--- config.mk ---
export PLATFORM = asap7
export DESIGN_NAME = rev_arb_ctrl
export DESIGN_NICKNAME = d
export VERILOG_FILES = /design/src/rtl/rev_arb_ctrl.sv
export SDC_FILE = /design/constraint.sdc
export NUM_CORES = 1
export LEC_CHECK = 0
export BUFFER_PORTS_ARGS = -buffer_cell BUFx4_ASAP7_75t_R
export CORE_AREA = 1.5 1.5 7.8 8
export CORNER = BC
export CTS_CLUSTER_SIZE = 14
export DETAILED_ROUTE_END_ITERATION = 16
export DIE_AREA = 0 0 9.3 9.5
export PLACE_DENSITY = 0.77
export RECOVER_POWER = 100
export SETUP_SLACK_MARGIN = 50.0
export SLEW_MARGIN = 10
export SYNTH_ARGS = -nofsm -noshare
export SYNTH_HDL_FRONTEND = slang
export SYNTH_SLANG_ARGS = --single-unit
--- constraint.sdc ---
# times in ps, capacitances in fF
create_clock -name i_clk -period 250 [get_ports i_clk]
set_clock_uncertainty 10 [all_clocks]
set_input_delay 50 -clock i_clk [delete_from_list [all_inputs] [get_ports i_clk]]
set_output_delay 50 -clock i_clk [all_outputs]
set_load 0.5 [all_outputs]
--- src/rtl/rev_arb_ctrl.sv ---
// Round-robin arbiter fronting a shared fixed-latency reversal resource.
// One transaction at a time: grant, capture pulse, wait LAT cycles, hold response until accepted.
module rev_arb_ctrl #(
    parameter int N_REQ = 4,
    parameter int WIDTH = 4,
    parameter int LAT   = 1,
    localparam int IDW  = (N_REQ > 1) ? $clog2(N_REQ) : 1
) (
    input  logic                   i_clk,
    input  logic                   i_rst,
    input  logic [N_REQ-1:0]       i_req,
    input  logic [N_REQ*WIDTH-1:0] i_req_data,
    output logic [N_REQ-1:0]       o_gnt,
    output logic                   o_en,
    output logic [WIDTH-1:0]       o_a,
    input  logic [WIDTH-1:0]       i_res,
    output logic                   o_rsp_valid,
    output logic [WIDTH-1:0]       o_rsp_data,
    output logic [IDW-1:0]         o_rsp_id,
    input  logic                   i_rsp_ready,
    output logic                   o_busy
);

    typedef enum logic [1:0] {
        ST_IDLE    = 2'd0,
        ST_CAPTURE = 2'd1,
        ST_WAIT    = 2'd2,
        ST_RESP    = 2'd3
    } state_t;

    state_t             state;
    state_t             next_state;
    logic [IDW-1:0]     ptr;
    logic [IDW-1:0]     owner;
    logic [3:0]         wait_cnt;
    logic               found;
    logic [IDW-1:0]     win;
    logic [WIDTH-1:0]   win_data;
    logic [N_REQ-1:0]   gnt;
    logic               en;
    logic [WIDTH-1:0]   opnd;
    logic               rsp_valid;
    logic [WIDTH-1:0]   rsp_data;
    logic [IDW-1:0]     rsp_id;
    logic               busy;

    // Index reached by stepping off places from base, wrapping at N_REQ.
    function automatic logic [IDW-1:0] rr_idx(input logic [IDW-1:0] base, input int off);
        int s;
        s = int'(base) + off;
        if (s >= N_REQ) begin
            s = s - N_REQ;
        end else begin
            s = s;
        end
        return IDW'(s);
    endfunction

    // Round-robin search starting at ptr; first set request wins.
    always_comb begin
        found = 1'b0;
        win   = '0;
        for (int i = 0; i < N_REQ; i++) begin
            if (!found && i_req[rr_idx(ptr, i)]) begin
                found = 1'b1;
                win   = rr_idx(ptr, i);
            end else begin
                found = found;
            end
        end
        win_data = i_req_data[win*WIDTH +: WIDTH];
    end

    // Transaction sequencing.
    always_comb begin
        next_state = state;
        case (state)
            ST_IDLE: begin
                if (found) begin
                    next_state = ST_CAPTURE;
                end else begin
                    next_state = ST_IDLE;
                end
            end
            ST_CAPTURE: next_state = ST_WAIT;
            ST_WAIT: begin
                if (wait_cnt == 4'd0) begin
                    next_state = ST_RESP;
                end else begin
                    next_state = ST_WAIT;
                end
            end
            ST_RESP: begin
                if (i_rsp_ready) begin
                    next_state = ST_IDLE;
                end else begin
                    next_state = ST_RESP;
                end
            end
            default: next_state = ST_IDLE;
        endcase
    end

    // State register.
    always_ff @(posedge i_clk) begin
        if (i_rst) begin
            state <= ST_IDLE;
        end else begin
            state <= next_state;
        end
    end

    // Datapath and registered outputs; grant/enable are single-cycle pulses.
    always_ff @(posedge i_clk) begin
        if (i_rst) begin
            ptr       <= '0;
            owner     <= '0;
            wait_cnt  <= 4'd0;
            gnt       <= '0;
            en        <= 1'b0;
            opnd      <= '0;
            rsp_valid <= 1'b0;
            rsp_data  <= '0;
            rsp_id    <= '0;
            busy      <= 1'b0;
        end else begin
            gnt  <= '0;
            en   <= 1'b0;
            busy <= (next_state != ST_IDLE);
            case (state)
                ST_IDLE: begin
                    if (found) begin
                        owner <= win;
                        opnd  <= win_data;
                        gnt   <= N_REQ'(1'b1) << win;
                        en    <= 1'b1;
                        ptr   <= rr_idx(win, 1);
                    end
                end
                ST_CAPTURE: begin
                    wait_cnt <= 4'(LAT - 1);
                end
                ST_WAIT: begin
                    if (wait_cnt == 4'd0) begin
                        rsp_data  <= i_res;
                        rsp_id    <= owner;
                        rsp_valid <= 1'b1;
                    end else begin
                        wait_cnt <= wait_cnt - 4'd1;
                    end
                end
                ST_RESP: begin
                    if (i_rsp_ready) begin
                        rsp_valid <= 1'b0;
                    end
                end
                default: begin
                    rsp_valid <= 1'b0;
                end
            endcase
        end
    end

    assign o_gnt       = gnt;
    assign o_en        = en;
    assign o_a         = opnd;
    assign o_rsp_valid = rsp_valid;
    assign o_rsp_data  = rsp_data;
    assign o_rsp_id    = rsp_id;
    assign o_busy      = busy;

endmodule

==> results.yml <==
timing:
  tightest_slew_ps: 55.9
  worst_slack_ps: 49.9
  grt_setup_unrepaired: "no"
  slew_headroom_pct: 82.5
  post-route-period-util_pct: 80.0
  slew_violations: 0
  layout_min_cycle_time_ps: 200
  fin_setup_tns_ps: 0
  whs_ps: 15.7
  finalHoldViolations: 0
  fmax_mhz: 5000
  setup_viol: 0
synthesis:
  avgSynthCellArea_sq_um: 0.124
  ys_seq_elements: 27
  synth_nets: 184
  synthTopCellsByArea: "DFFHQNx1 (41%), AO21x1 (7.2%), AND2x2 (6.8%), INVx1 (6.8%), OA211x2 (6.0%)"
  ys_warn_count: 1
  yosys-top-cells-count: "INVx1 (30), DFFHQNx1 (27), AO21x1 (16)"
  syn_inst: 157
  yosysMostFrequentCell: "INVx1"
  ys_types: 24
  ys_seq_area_share_pct: 40.5
  async_flop_share_pct: 0
  synth_top_area_share_pct: 40.5
  synth-main-ff-cell: "DFFHQNx1"
  synth_area_sq_um: 19.4
  netlist.top_cell.by_area: "DFFHQNx1"
min_path:
  whs_endpoint: "o_busy$_SDFF_PP0_"
  whs_path_depth: 2
  hold_start: "i_rst"
  min_path_type: "input port to flop"
cts:
  cts_buffer_depth: 2
  cts_tree: "built"
  cts.sinks: 27
  postCtsHoldBufs: 0
  cts_setup_buffers: 0
  insertion_delay_ps: 39
  cts-resized-gates: 0
  numCtsBuffers: 3
  clk_pin_slew_worst_paths_ps: 33
  cts_root_buffer: "BUFx2"
  cts_max_level: 1
route:
  vias: 1487
  dr_wl_m3_microns: 184
  wl_microns: 402
  drc_errors: 0
  wl_m4_microns: 37
  first_pass_iters: 2
  drtIter0Drc: 34
  wl_m2_microns: 154
  wire_per_inst_microns: 1.63
  postRouteAntennaNets: 0
  via_per_inst: 6.04
grt:
  grt_overflow_total: 0
  grt_pass1_vias: 1488
  grt_pass1_wl_microns: 677
  grt_max_degree: 15
  grt_usage_pct: 5.81
placement:
  dp_hpwl_microns: 338
  post-place-ws_ps: 38.4
  place_congestion: 0.495
  io_buffers: 43
power:
  p_int_uw: 325
  seqPwrFrac_pct: 46.7
  power_frac_comb_pct: 38.5
  swShare_pct: 29.8
  clockPowerShare_pct: 14.8
  p_sw_uw: 138
  ir_drop_mv: 5.03
  p_leak_nw: 15.0
  p_per_area_nw_per_um2: 18500
layout:
  seq_area_sq_um: 7.87
  n_antenna_cell: 0
  drive_above_1_share_pct: 40.5
  final_nets: 228
  area_delta_synth_final_pct: 29.0
  fillerInstances: 222
  multi_input_area_sq_um: 9.78
die:
  core_area_sq_um: 38.9
  top_level_ports: 44
  die_x_microns: 9.30
  die_h_microns: 9.50
  rows: 23
  initial_core_util_pct: 50.0
  fp.dieArea_sq_um: 88.4
critical_path:
  rr_endpoint: "o_a[1]$_SDFFE_PP0P_"
  reg2regPathDepth: 5
  cp-end-kind: "flop"
  r2r-start: "ptr[1]$_SDFFE_PP0P_"
  r2r_slack_ps: 50
  worstSetupPathType: "flop to flop"
  start_kind: "flop"
  cp.arrival_ps: 227
  crit_required_ps: 277
  cp_max_fo: 12
flow_run:
  cap_violations: 0
run_status:
  status: "completed"
==> state kept, by name (all words and copies together), names as in the netlist <==
register,cells
o_a,4
o_gnt,4
o_rsp_data,4
wait_cnt,4
o_rsp_id,2
owner,2
ptr,2
state,2
o_busy,1
o_en,1
o_rsp_valid,1
==> metal layers <==
layer / up-vias / global-route usage (%)
M7: - / 0
M6: 0 / 0
M5: 2 / 2.46
M4: 31 / 2.42
M3: 78 / 11.3
M2: 751 / 12.1
M1: 625 / -
==> power groups by stage <==
stage | Clock [mW] | Combinational (mW) | Sequential, mW
6_report | 0.0686 | 0.178 | 0.217
5_1_grt | 0.0724 | 0.188 | 0.218
4_1_cts | 0.0692 | 0.180 | 0.217
3_5_place_dp | 0 | 0.179 | 0.223
3_3_place_gp | 0 | 0.176 | 0.223
2_1_floorplan | 0 | 0.132 | 0.220
==> cells by family after synthesis <==
| logic type | count (synthesis) | synth area share [%] |
|---|---|---|
| AO/OA/AOI/OAI | 50 | 29.4 |
| AND/OR/NAND/NOR | 44 | 20.1 |
| buffers and inverters | 35 | 9.15 |
| flip-flops | 27 | 40.5 |
| XOR/XNOR | 1 | 0.825 |
==> how the worst max path moves through the flow <==
stage / startpoint / end / slack, ps / depth (start not counted)
after floorplan: ptr[1]$_SDFFE_PP0P_ / o_a[0]$_SDFFE_PP0P_ / 60 / 6
after global placement: i_req[0] / ptr[0]$_SDFFE_PP0P_ / 41 / 6
after detailed placement: i_req[0] / ptr[0]$_SDFFE_PP0P_ / 38 / 6
after CTS: ptr[1]$_SDFFE_PP0P_ / o_a[1]$_SDFFE_PP0P_ / 53 / 5
after global routing: ptr[1]$_SDFFE_PP0P_ / o_a[1]$_SDFFE_PP0P_ / 45 / 5
final: ptr[1]$_SDFFE_PP0P_ / o_a[1]$_SDFFE_PP0P_ / 50 / 5
==> final cells by class <==
class | instances | area share [%]
sequential | 27 | 31.4
tap | 46 | 5.35
clock buffer | 4 | 1.16
multi-input combinational | 95 | 39.0
timing repair buffer | 44 | 17.8
inverter | 30 | 5.23
==> placed cells by master, fill, tap and decap left out <==
cell / instances
OAI21x1: 1
OA211x2: 10
XNOR2x2: 1
NOR2x1: 4
AO221x1: 2
OR3x1: 4
DFFHQNx1: 27
AOI22x1: 1
INVx1: 30
OR4x1: 1
BUFx3: 1
OR2x2: 1
AO221x2: 3
AOI211x1: 1
BUFx2: 4
AO22x1: 8
AO21x1: 16
AND2x2: 15
AND4x1: 3
AND3x1: 12
NAND2x1: 4
OA21x2: 3
BUFx4: 43
AOI21x1: 5
==> worst max-delay path, cell delays in order, from the launching register on <==
cell and delay [ps]:
DFFHQNx1 56, AND2x2 24, AO21x1 19, AO221x1 39, AO22x1 25, AO221x2 25
==> stage by stage <==
step	instance area (sq um)	util, %	power (mW)	instances
3_3_place_gp	24.8	63.7	0.399	242
3_5_place_dp	24.8	63.7	0.402	242
5_1_grt	25.1	64.5	0.479	246
6_report	25.1	64.5	0.463	246
2_1_floorplan	19.4	-	0.352	157
4_1_cts	25.1	64.5	0.466	246
Note: power is estimated with default switching activity, not from simulation.
